**src/rtl/m_dm_store_buf_pkg.sv**
```systemverilog
// Shared store-type encodings, buffer entry layout and the lane/enable helpers
// used by the M-stage store buffer.
package m_dm_store_buf_pkg;

  localparam logic [1:0] TYPE_W = 2'b00;
  localparam logic [1:0] TYPE_H = 2'b01;
  localparam logic [1:0] TYPE_B = 2'b10;

  localparam int ENTRY_W = 68;

  typedef struct packed {
    logic [31:0] addr;
    logic [31:0] wdata;
    logic [3:0]  be;
  } entry_t;

  function automatic logic f_misalign(input logic [1:0] typ, input logic [1:0] a);
    logic r;
    r = 1'b1;
    case (typ)
      TYPE_W:  r = (a != 2'b00);
      TYPE_H:  r = a[0];
      TYPE_B:  r = 1'b0;
      default: r = 1'b1;
    endcase
    return r;
  endfunction

  function automatic logic [3:0] f_be(input logic [1:0] typ, input logic [1:0] a);
    logic [3:0] r;
    r = 4'b0000;
    case (typ)
      TYPE_W: r = 4'b1111;
      TYPE_H: begin
        if (a[1]) begin
          r = 4'b1100;
        end else begin
          r = 4'b0011;
        end
      end
      TYPE_B:  r = 4'b0001 << a;
      default: r = 4'b0000;
    endcase
    return r;
  endfunction

  function automatic logic [31:0] f_wdata(input logic [1:0] typ, input logic [31:0] d);
    logic [31:0] r;
    r = 32'h0000_0000;
    case (typ)
      TYPE_W:  r = d;
      TYPE_H:  r = {2{d[15:0]}};
      TYPE_B:  r = {4{d[7:0]}};
      default: r = 32'h0000_0000;
    endcase
    return r;
  endfunction

endpackage

```
**src/rtl/m_dm_store_buf_sync_fifo.sv**
```systemverilog
// Synchronous FIFO with occupancy counter; pushes when full and pops when
// empty are dropped internally so callers cannot corrupt the pointers.
module sync_fifo
  import m_dm_store_buf_pkg::*;
#(
  parameter int WIDTH = ENTRY_W,
  parameter int DEPTH = 4
) (
  input  logic                   clk,
  input  logic                   rst_n,
  input  logic                   i_push,
  input  logic [WIDTH-1:0]       i_wdata,
  input  logic                   i_pop,
  output logic [WIDTH-1:0]       o_rdata,
  output logic                   o_empty,
  output logic                   o_full,
  output logic [$clog2(DEPTH):0] o_count
);

  localparam int PW = $clog2(DEPTH);

  logic [WIDTH-1:0] r_mem [DEPTH];
  logic [PW-1:0]    r_wptr;
  logic [PW-1:0]    r_rptr;
  logic [PW:0]      r_count;
  logic             w_push;
  logic             w_pop;

  assign o_empty = (r_count == {(PW+1){1'b0}});
  assign o_full  = (r_count == (PW+1)'(DEPTH));
  assign o_count = r_count;
  assign o_rdata = r_mem[r_rptr];
  assign w_push  = i_push && !o_full;
  assign w_pop   = i_pop && !o_empty;

  // Entry storage carries no reset; emptiness is tracked by r_count alone.
  always_ff @(posedge clk) begin
    if (w_push) begin
      r_mem[r_wptr] <= i_wdata;
    end
  end

  // Pointers wrap naturally because DEPTH is a power of two.
  always_ff @(posedge clk or negedge rst_n) begin
    if (!rst_n) begin
      r_wptr  <= {PW{1'b0}};
      r_rptr  <= {PW{1'b0}};
      r_count <= {(PW+1){1'b0}};
    end else begin
      if (w_push) begin
        r_wptr <= r_wptr + PW'(1);
      end
      if (w_pop) begin
        r_rptr <= r_rptr + PW'(1);
      end
      case ({w_push, w_pop})
        2'b10:   r_count <= r_count + (PW+1)'(1);
        2'b01:   r_count <= r_count - (PW+1)'(1);
        default: r_count <= r_count;
      endcase
    end
  end

endmodule

```
**src/rtl/m_dm_store_buf.sv**
```systemverilog
// M-stage store buffer: checks alignment, builds lane-replicated data and byte
// enables, and drains accepted stores to memory strictly in order.
module m_dm_store_buf
  import m_dm_store_buf_pkg::*;
#(
  parameter int DEPTH = 4
) (
  input  logic                   clk,
  input  logic                   reset,
  input  logic                   st_valid,
  output logic                   st_ready,
  input  logic [1:0]             st_type,
  input  logic [31:0]            st_addr,
  input  logic [31:0]            st_data,
  output logic                   st_misalign,
  output logic                   mem_req,
  input  logic                   mem_ack,
  output logic [31:0]            mem_addr,
  output logic [31:0]            mem_wdata,
  output logic [3:0]             mem_be,
  output logic                   empty,
  output logic [$clog2(DEPTH):0] count
);

  logic               w_accept;
  logic               w_bad;
  logic               w_push;
  logic               w_pop;
  logic               w_empty;
  logic               w_full;
  logic [ENTRY_W-1:0] w_head_bits;
  entry_t             w_in;
  entry_t             w_head;
  logic               r_misalign;

  assign w_accept = st_valid && st_ready;
  assign w_bad    = f_misalign(st_type, st_addr[1:0]);
  assign w_push   = w_accept && !w_bad;
  assign w_pop    = !w_empty && mem_ack;
  assign w_head   = entry_t'(w_head_bits);

  assign st_ready    = !w_full;
  assign st_misalign = r_misalign;
  assign mem_req     = !w_empty;
  assign empty       = w_empty;

  // Assemble the entry to enqueue from the incoming request.
  always_comb begin
    w_in.addr  = {st_addr[31:2], 2'b00};
    w_in.wdata = f_wdata(st_type, st_data);
    w_in.be    = f_be(st_type, st_addr[1:0]);
  end

  // The head is gated so the memory side reads all-zero whenever nothing is queued.
  always_comb begin
    if (w_empty) begin
      mem_addr  = 32'h0000_0000;
      mem_wdata = 32'h0000_0000;
      mem_be    = 4'b0000;
    end else begin
      mem_addr  = w_head.addr;
      mem_wdata = w_head.wdata;
      mem_be    = w_head.be;
    end
  end

  // One-cycle pulse for an accepted request that could not be enqueued.
  always_ff @(posedge clk or negedge reset) begin
    if (!reset) begin
      r_misalign <= 1'b0;
    end else begin
      r_misalign <= w_accept && w_bad;
    end
  end

  sync_fifo #(
    .WIDTH (ENTRY_W),
    .DEPTH (DEPTH)
  ) u_fifo (
    .clk     (clk),
    .rst_n   (reset),
    .i_push  (w_push),
    .i_wdata (w_in),
    .i_pop   (w_pop),
    .o_rdata (w_head_bits),
    .o_empty (w_empty),
    .o_full  (w_full),
    .o_count (count)
  );

endmodule

```
**config.mk**
```make
export PLATFORM = ihp-sg13g2
export DESIGN_NAME = m_dm_store_buf
export DESIGN_NICKNAME = d
export VERILOG_FILES = /design/src/rtl/m_dm_store_buf_pkg.sv /design/src/rtl/m_dm_store_buf_sync_fifo.sv /design/src/rtl/m_dm_store_buf.sv
export SDC_FILE = /design/constraint.sdc
export NUM_CORES = 1
export LEC_CHECK = 0
export BUFFER_PORTS_ARGS = -buffer_cell sg13g2_buf_4
export CAP_MARGIN = 5
export CORE_MARGIN = 24
export CORE_UTILIZATION = 59
export DETAILED_ROUTE_END_ITERATION = 12
export PLACE_DENSITY_LB_ADDON = 0.08
export SYNTH_ARGS = -nofsm -noshare
export SYNTH_HDL_FRONTEND = slang
export SYNTH_SLANG_ARGS = --single-unit
```
**constraint.sdc**
```tcl
create_clock -name clk -period 1.7 [get_ports clk]
set_input_delay 0.34 -clock clk [delete_from_list [all_inputs] [get_ports clk]]
set_output_delay 0.34 -clock clk [all_outputs]
set_load 0.1 [all_outputs]
```
==> results of run 1 <==
-- power by group through the flow --
stage | combinational [mW] | clock (mW) | sequential [mW]
CTS | 12.8 | 5.72 | 13.9
detailed placement | 12.7 | 0 | 14.0
floorplan | 10.0 | 0 | 13.6
global placement | 12.6 | 0 | 13.9
global route | 13.4 | 5.94 | 14.2
finish | 12.8 | 5.68 | 13.9
-- critical path: stages, from the launching register on --
cell,delay (ns)
dfrbpq_2,0.22
buf_8,0.12
buf_2,0.16
mux4_1,0.26
nor2b_2,0.09
buf_4,0.14
-- cell usage in the layout, fill, tap and decap left out, drive strengths merged --
cell type / count
buf: 299
dfrbpq: 272
mux2: 265
tiehi: 264
nor2b: 87
mux4: 66
o21ai: 27
a21oi: 21
inv: 14
nand2: 13
and2: 9
nor2: 9
nand4: 8
a21o: 4
nand3: 3
xnor2: 3
a221oi: 3
nor3: 3
tielo: 2
nand2b: 2
and3: 1
xor2: 1
nor4: 1
-- final timing paths --
path | to | slack (ns) | depth (start not counted) | startpoint
min in group asynchronous | u_fifo.r_rptr[1] | 0.26 | 1 | reset
worst max register to register | u_fifo.r_mem[1][15] | 0.24 | 7 | u_fifo.o_count[1]
worst min register to register | u_fifo.r_mem[2][7] | 0.31 | 1 | u_fifo.r_mem[2][7]
worst min-delay path | st_misalign | 0.23 | 2 | st_valid
max in group asynchronous | u_fifo.o_count[0] | 1.42 | 1 | reset
worst max-delay path | mem_addr[28] | 0.08 | 5 | u_fifo.r_rptr[0]
-- layer usage --
metal	global-route usage	share of wire	wire length, microns	vias to the layer above
Metal4	0.000770	0.011	467	0
Metal5	0	0	0	-
Metal1	-	-	-	4208
Metal2	0.214	0.53	22100	3532
Metal3	0.146	0.46	19100	84
-- repair_timing --
action | CTS | global route
endpoints found under the hold margin | 0 | 0
gates resized for setup | 12 | 20
setup endpoints to repair | 57 | 62
-- sequential cells by signal (all words and copies together), names as in the netlist --
| signal | count |
|---|---|
| st_misalign | 1 |
| u_fifo.r_rptr | 2 |
| u_fifo.o_count | 3 |
| u_fifo.r_wptr | 2 |
| u_fifo.r_mem | 264 |
-- cell type report --
class                   instances  area, sq um  share of cell area
flip-flops and latches        272        13300               0.446
multi-input cells             526         9330               0.312
repair buffers                250         3190               0.107
clock buffers                  49         2030              0.0678
tie cells                     266         1930              0.0646
inverters                      14         78.0             0.00261
-- logic make-up after synthesis --
kind of cell    Yosys count
compound gates           55
xor+xnor                  4
buf+inv                  87
flops                   272
mux                     331
other cells               2
simple gates            136
-- cells in the mapped netlist (all sizes together) (2+ instances only) --
library cell  count  area (sq um)
nand2b            2          23.6
xnor2             3          43.5
a221oi            3          43.5
inv              14          76.2
a21oi            21           191
dfrbpq          272         13300
nor2b            87           789
nor3              3          27.2
mux2            265          4810
mux4             66          2510
and2              9          81.6
nand3             3          27.2
o21ai            27           245
nand2            13          98.0
nor2              9          68.9
buf              73          1240
nand4             8          87.1
a21o              4          52.6
==> results.yml, run 1 <==
timing:
  fanout_violations: 0
  fmax_ghz: 0.618
  setup_viol: 0
  setup_ws_ns: 0.0824
  worstMarginPinSlew_ns: 0.374
  hold_ws_ns: 0.229
  fin_worst_skew_ns: 0.00422
  hold_viol_final: 0
  fin_crit_sh: 0.952
  slew_headroom: 0.851
  layout_min_cycle_time_ns: 1.62
  fin_setup_tns_ns: 0
  slew_viol_final: 0
power_and_ir_drop:
  p_leak_nw: 864
  clkPwrFrac: 0.175
  comb_power_share: 0.395
  power_density_mw_per_mm2: 1080
  p_int_mw: 22.7
  finalPower_mw: 32.4
  swShare: 0.298
  pwr-share-seq: 0.430
  ir_worst_vdd_v: 0.0158
  p_sw_mw: 9.65
clocking:
  numCtsBuffers: 43
  h-tree-depth: 3
  insertion_delay_ns: 0.30
  cts_root_buffer: "buf_8"
  cts.sinks: 272
  cts.path.max_buffers: 3
  tritoncts: "built"
  postCtsSetupBuffers: 0
  holdBufCountCts: 0
  clk_pin_slew_ns: 0.03
route:
  routed_wl_microns: 41700
  drtAntennaViolNets: 0
  routedWlPerCell_microns: 30.3
  viasPerCell: 5.68
  drtIter0Drc: 373
  detail_route.first_pass.iterations: 4
  drc_errors: 0
  vias: 7824
worst_setup_path:
  critPathMaxFanout: 8
  cp-start-kind: "register"
  required_ns: 1.36
  cp-end-kind: "output port"
  cp_data_arrival_time_ns: 1.28
  critPathKind: "register to output port"
logic_synthesis:
  synth_cell_type_count: 31
  netlist_instances: 887
  ys_warn_count: 1
  synthMuxAreaShare: 0.308
  synth_comb_area_leader: "multiplexers"
  syn_avg_cell_area_sq_um: 26.8
  synth_flop_cell: "dfrbpq_1"
  synth_xor_area_frac: 0.00244
  ys_seq_area_frac: 0.560
  syn_area_sq_mm: 0.0238
  synth_compound_area_frac: 0.0223
  synth-simple-area-share: 0.0515
  ys_ff_latch: 272
cells_and_area:
  fillers: 1489
  utilization: 0.758
  antenna_cells: 0
  final_area_sq_mm: 0.0299
  final_cells: 1377
  syn_to_final_growth_pct: 25.6
  final_nets: 1443
  drive_gt1_frac: 0.227
status:
  outcome: "complete, no violations"
die:
  fp.coreArea_sq_mm: 0.0394
  io_pins: 145
  start_util: 0.603
  tap_cells: 0
  die_h_microns: 249
  die_w_microns: 249
  row_count: 52
  die_area_sq_mm: 0.0619
place:
  hpwl_microns: 32800
  finalWeightedCongestion: 0.549
  place_ws_ns: -0.0260
  post-place-cells: 1328
  place_area_sq_mm: 0.0277
  io_buffers: 142
job:
  maxCapViolations: 0
grt:
  grt_pass1_wl_microns: 63600
  grt_max_degree: 9
  antenna_found_initial: 0
  grt_usage: 0.0884
  overflow: 0
  grt_pass1_vias: 8803
worst_hold_path:
  hold_path_class: "primary input to register"
Power figures use the tool's default switching activity.
==> run 2, diff against run 1 <==
MAX_ROUTING_LAYER = Metal4   (was default)
==> results.yml, run 2 (same netlist as run 1, synthesis figures left out) <==
die:
  die_area_sq_mm: 0.0619
  fp.coreArea_sq_mm: 0.0394
  row_count: 52
  die_h_microns: 249
  start_util: 0.603
  die_w_microns: 249
  tap_cells: 0
  io_pins: 145
timing:
  worstMarginPinSlew_ns: 0.386
  layout_min_cycle_time_ns: 1.63
  fin_worst_skew_ns: 0.00442
  hold_viol_final: 0
  fin_setup_tns_ns: 0
  fanout_violations: 0
  fmax_ghz: 0.615
  hold_ws_ns: 0.225
  setup_viol: 0
  slew_viol_final: 0
  setup_ws_ns: 0.0736
  fin_crit_sh: 0.957
  slew_headroom: 0.846
worst_setup_path:
  r2r-start: "u_fifo.o_count[1]"
  reg2regPathDepth: 7
  required_ns: 1.36
  critPathKind: "register to output port"
  path_cells: "buf_8, buf_2, mux4_1, nor2b_2, buf_4"
  critical-path-top-delay-family: "buffers and inverters"
  critPathMaxFanout: 7
  cp-end-kind: "output port"
  cp-start-kind: "register"
  cp_data_arrival_time_ns: 1.29
  startpoint: "u_fifo.r_rptr[0]"
  timing.rr.end: "u_fifo.r_mem[1][15]"
  crit_slowest_cell: "mux4_1"
  slowest_delay_ns: 0.28
  reg2reg_slack_ns: 0.25
  critPathBufInv: 3
route:
  dr_wl_metal3_microns: 19100
  viasPerCell: 5.65
  vias: 7783
  wl_metal4_microns: 420
  routedWlPerCell_microns: 30.3
  detail_route.first_pass.iterations: 4
  wl_metal2_microns: 22200
  drtIter0Drc: 380
  drtAntennaViolNets: 0
  routed_wl_microns: 41700
  drc_errors: 0
grt:
  grt_pass1_vias: 8851
  metal4_usage: 0.000770
  gr-max-usage-layer: "Metal2"
  grt_pass1_wl_microns: 63700
  grt_usage: 0.122
  antenna_found_initial: 0
  use_metal3: 0.146
  grt_util_metal2: 0.213
  grt_max_degree: 9
  overflow: 0
power_and_ir_drop:
  ir_worst_vdd_v: 0.0158
  p_sw_mw: 9.64
  pwr-share-seq: 0.430
  swShare: 0.298
  p_int_mw: 22.7
  comb_power_share: 0.395
  clkPwrFrac: 0.175
  power_density_mw_per_mm2: 1080
  p_leak_nw: 864
clocking:
  insertion_delay_ns: 0.31
  h-tree-depth: 3
  cts.sinks: 272
  cts_root_buffer: "buf_8"
  numCtsBuffers: 43
  tritoncts: "built"
  cts.path.max_buffers: 3
  clk_pin_slew_ns: 0.03
cells_and_area:
  top_register: "u_fifo.r_mem"
  syn_to_final_growth_pct: 25.6
  layout_common_cells: "267 x dfrbpq_1, 265 x mux2_1, 264 x tiehi, 146 x buf_4, 66 x mux4_1"
  final_area_sq_mm: 0.0299
  final_nets: 1443
  drive_gt1_frac: 0.227
  final_common_cell: "dfrbpq_1"
  largest_reg_flops: 264
  antenna_cells: 0
  utilization: 0.758
place:
  place_ws_ns: -0.0260
  place_area_sq_mm: 0.0277
  hpwl_microns: 32800
  io_buffers: 142
  finalWeightedCongestion: 0.684
worst_hold_path:
  hold_path_depth: 2
  hold_path_class: "primary input to register"
  hp-start: "st_valid"
  hold_path_end: "st_misalign"
job:
  maxCapViolations: 0
status:
  outcome: "complete, no violations"
run 2: cell counts in the layout (fill, tap and decap cells not counted):
Identical to the previous run, type by type.
run 2: through the flow:
stage | instances | power (mW)
2_1_floorplan | 1151 | 23.6
6_report | 1377 | 32.4
5_1_grt | 1377 | 33.5
3_3_place_gp | 1328 | 26.5
3_5_place_dp | 1328 | 26.7
4_1_cts | 1377 | 32.4
run 2: layout make-up:
type | instances | area (sq um)
sequential | 272 | 13300
fill | 1489 | 9550
multi-input combinational | 526 | 9330
timing repair buffer | 250 | 3190
clock buffer | 49 | 2030
tie | 266 | 1930
inverter | 14 | 78.0
run 2: power by group through the flow:
stage          combinational [mW]  clock (mW)  sequential (mW)
3_3_place_gp                 12.6           0             13.9
4_1_cts                      12.8        5.72             13.9
5_1_grt                      13.4        5.94             14.2
6_report                     12.8        5.67             13.9
3_5_place_dp                 12.7           0             14.0
2_1_floorplan                10.0           0             13.6
run 2: metal layers:
| metal | share of wire | vias to the layer above |
|---|---|---|
| Metal1 | - | 4209 |
| Metal2 | 0.53 | 3502 |
| Metal3 | 0.46 | 72 |
| Metal4 | 0.010 | 0 |
| Metal5 | 0 | - |
run 2: worst max-delay path by stage:
stage	endpoint	slack, ns	cells after the start
2_1_floorplan	mem_wdata[26]	-0.11	4
6_report	mem_wdata[15]	0.07	5
4_1_cts	mem_addr[30]	-0.05	5
3_3_place_gp	u_fifo.r_mem[1][14]	0.03	7
3_5_place_dp	u_fifo.r_mem[1][15]	-0.03	7
5_1_grt	mem_wdata[16]	-0.005	5
run 2: what timing repair did:
action | in CTS | in global routing
setup buffers | 0 | 0
setup endpoints to repair | 57 | 62
resized for setup | 12 | 20
hold buffers | 0 | 0
==> run 3, diff against run 2 <==
==> constraint.sdc (replaced) <==
create_clock -name clk -period 1.7 [get_ports clk]
set_input_delay 0.255 -clock clk [delete_from_list [all_inputs] [get_ports clk]]
set_output_delay 0.255 -clock clk [all_outputs]
set_load 0.1 [all_outputs]
==> results.yml, run 3 (same netlist as run 1, synthesis figures left out) <==
status:
  outcome: "complete, no violations"
die:
  start_util: 0.603
  die_area_sq_mm: 0.0619
  io_pins: 145
  row_count: 52
  die_w_microns: 249
  tap_cells: 0
  fp.coreArea_sq_mm: 0.0394
  die_h_microns: 249
clocking:
  cts.sinks: 272
  clk_pin_slew_ns: 0.03
  numCtsBuffers: 43
  cts_root_buffer: "buf_8"
  h-tree-depth: 3
  cts.path.max_buffers: 3
  insertion_delay_ns: 0.30
  tritoncts: "built"
  holdBufCountCts: 0
cells_and_area:
  syn_to_final_growth_pct: 25.0
  fillers: 1520
  layout_common_cells: "268 x dfrbpq_1, 265 x mux2_1, 264 x tiehi, 156 x buf_4, 66 x mux4_1"
  final_common_cell: "dfrbpq_1"
  final_nets: 1437
  drive_gt1_frac: 0.214
  final_cells: 1371
  largest_reg_flops: 264
  top_register: "u_fifo.r_mem"
  antenna_cells: 0
  multi_input_comb_area_sq_mm: 0.00928
  seq_area_sq_mm: 0.0133
  final_area_sq_mm: 0.0298
timing:
  layout_min_cycle_time_ns: 1.59
  fanout_violations: 0
  fin_worst_skew_ns: 0.00877
  rsz0062_at_grt: "no"
  fmax_ghz: 0.630
  worstMarginPinSlew_ns: 0.610
  slew_headroom: 0.757
  hold_viol_final: 0
  slew_viol_final: 0
  fin_setup_tns_ns: 0
  fin_crit_sh: 0.933
  hold_ws_ns: 0.154
  setup_viol: 0
worst_setup_path:
  cp-start-kind: "register"
  crit_slowest_cell: "dfrbpq_2"
  critPathKind: "register to output port"
  cp_data_arrival_time_ns: 1.33
  worst_path_most_repeated_cell: "buf_4"
  path_cells: "buf_4, buf_8, mux4_1, nor2b_2, buf_4"
  cp-end-kind: "output port"
  critPathMaxFanout: 7
  required_ns: 1.44
  slowest_delay_ns: 0.24
grt:
  grt_pass1_vias: 8852
  grt_max_degree: 9
  grt_pass1_wl_microns: 65000
  grt_usage: 0.125
  overflow: 0
  antenna_found_initial: 0
power_and_ir_drop:
  p_leak_nw: 861
  power_density_mw_per_mm2: 1080
  ir_worst_vdd_v: 0.0173
job:
  maxCapViolations: 0
route:
  routed_wl_microns: 42300
  viasPerCell: 5.70
  routedWlPerCell_microns: 30.8
  drtIter0Drc: 373
  drtAntennaViolNets: 0
  detail_route.first_pass.iterations: 4
  drc_errors: 0
  vias: 7815
place:
  place_area_sq_mm: 0.0276
  hpwl_microns: 32800
  finalWeightedCongestion: 0.670
  io_buffers: 142
  post-place-cells: 1321
worst_hold_path:
  hold_path_class: "primary input to register"
==> run 3: changes by cell type in the layout (fill, tap and decap cells not counted), sizes merged <==
cell and change:
buf -6
==> run 3: path summary, 6_finish.rpt <==
| check | depth (start not counted) | slack [ns] | endpoint | from |
|---|---|---|---|---|
| setup / recovery | 5 | 0.11 | mem_wdata[11] | u_fifo.r_rptr[0] |
| hold / removal | 2 | 0.15 | u_fifo.r_mem[1][52] | st_addr[18] |
| setup reg to reg | 5 | 0.17 | u_fifo.r_mem[1][50] | u_fifo.r_wptr[0] |
| hold reg to reg | 1 | 0.31 | u_fifo.r_wptr[1] | u_fifo.r_wptr[1] |
| max in group asynchronous | 1 | 1.51 | u_fifo.r_wptr[0] | reset |
| min in group asynchronous | 1 | 0.17 | u_fifo.o_count[1] | reset |
==> run 3: timing repair <==
item                                    4_1_cts  5_1_grt
gates resized for setup                       8       10
endpoints found under the setup margin       41       31
cloned                                        0        0
setup buffers                                 1        0
==> run 3: cell type report <==
cell class | count | area share
clock buffers | 49 | 0.0681
inverters | 14 | 0.00262
multi-input cells | 526 | 0.312
flip-flops and latches | 272 | 0.448
tie cells | 266 | 0.0649
repair buffers | 244 | 0.104
==> run 3: report_power, final <==
group          switching, mW  internal (mW)  total [mW]
logic                   6.70           5.89        12.6
clock network           1.91           3.79        5.70
registers               1.08           12.8        13.9
==> run 3: critical path: cells and delay by family (launching register included) <==
kind	cells	cell delay [ns]
DFF	1	0.24
buffers and inverters	3	0.45
and+or+nand+nor	1	0.09
muxes	1	0.24
==> run 3: routing by layer <==
layer | wire [microns] | GRT usage | up-vias
Metal5 | 0 | - | -
Metal4 | 428 | 0.000420 | 0
Metal3 | 19100 | 0.148 | 68
Metal2 | 22700 | 0.222 | 3545
Metal1 | - | - | 4202
==> run 3: through the flow <==
stage                     utilization  setup slack (ns)  power, mW
after CTS                       0.753            0.0299       32.4
final                           0.755             0.113       32.2
after global placement          0.701           -0.0703       26.4
after detailed placement        0.701           -0.0956       26.6
after floorplan                     -            -0.153       23.5
after global routing            0.755           0.00789       33.4
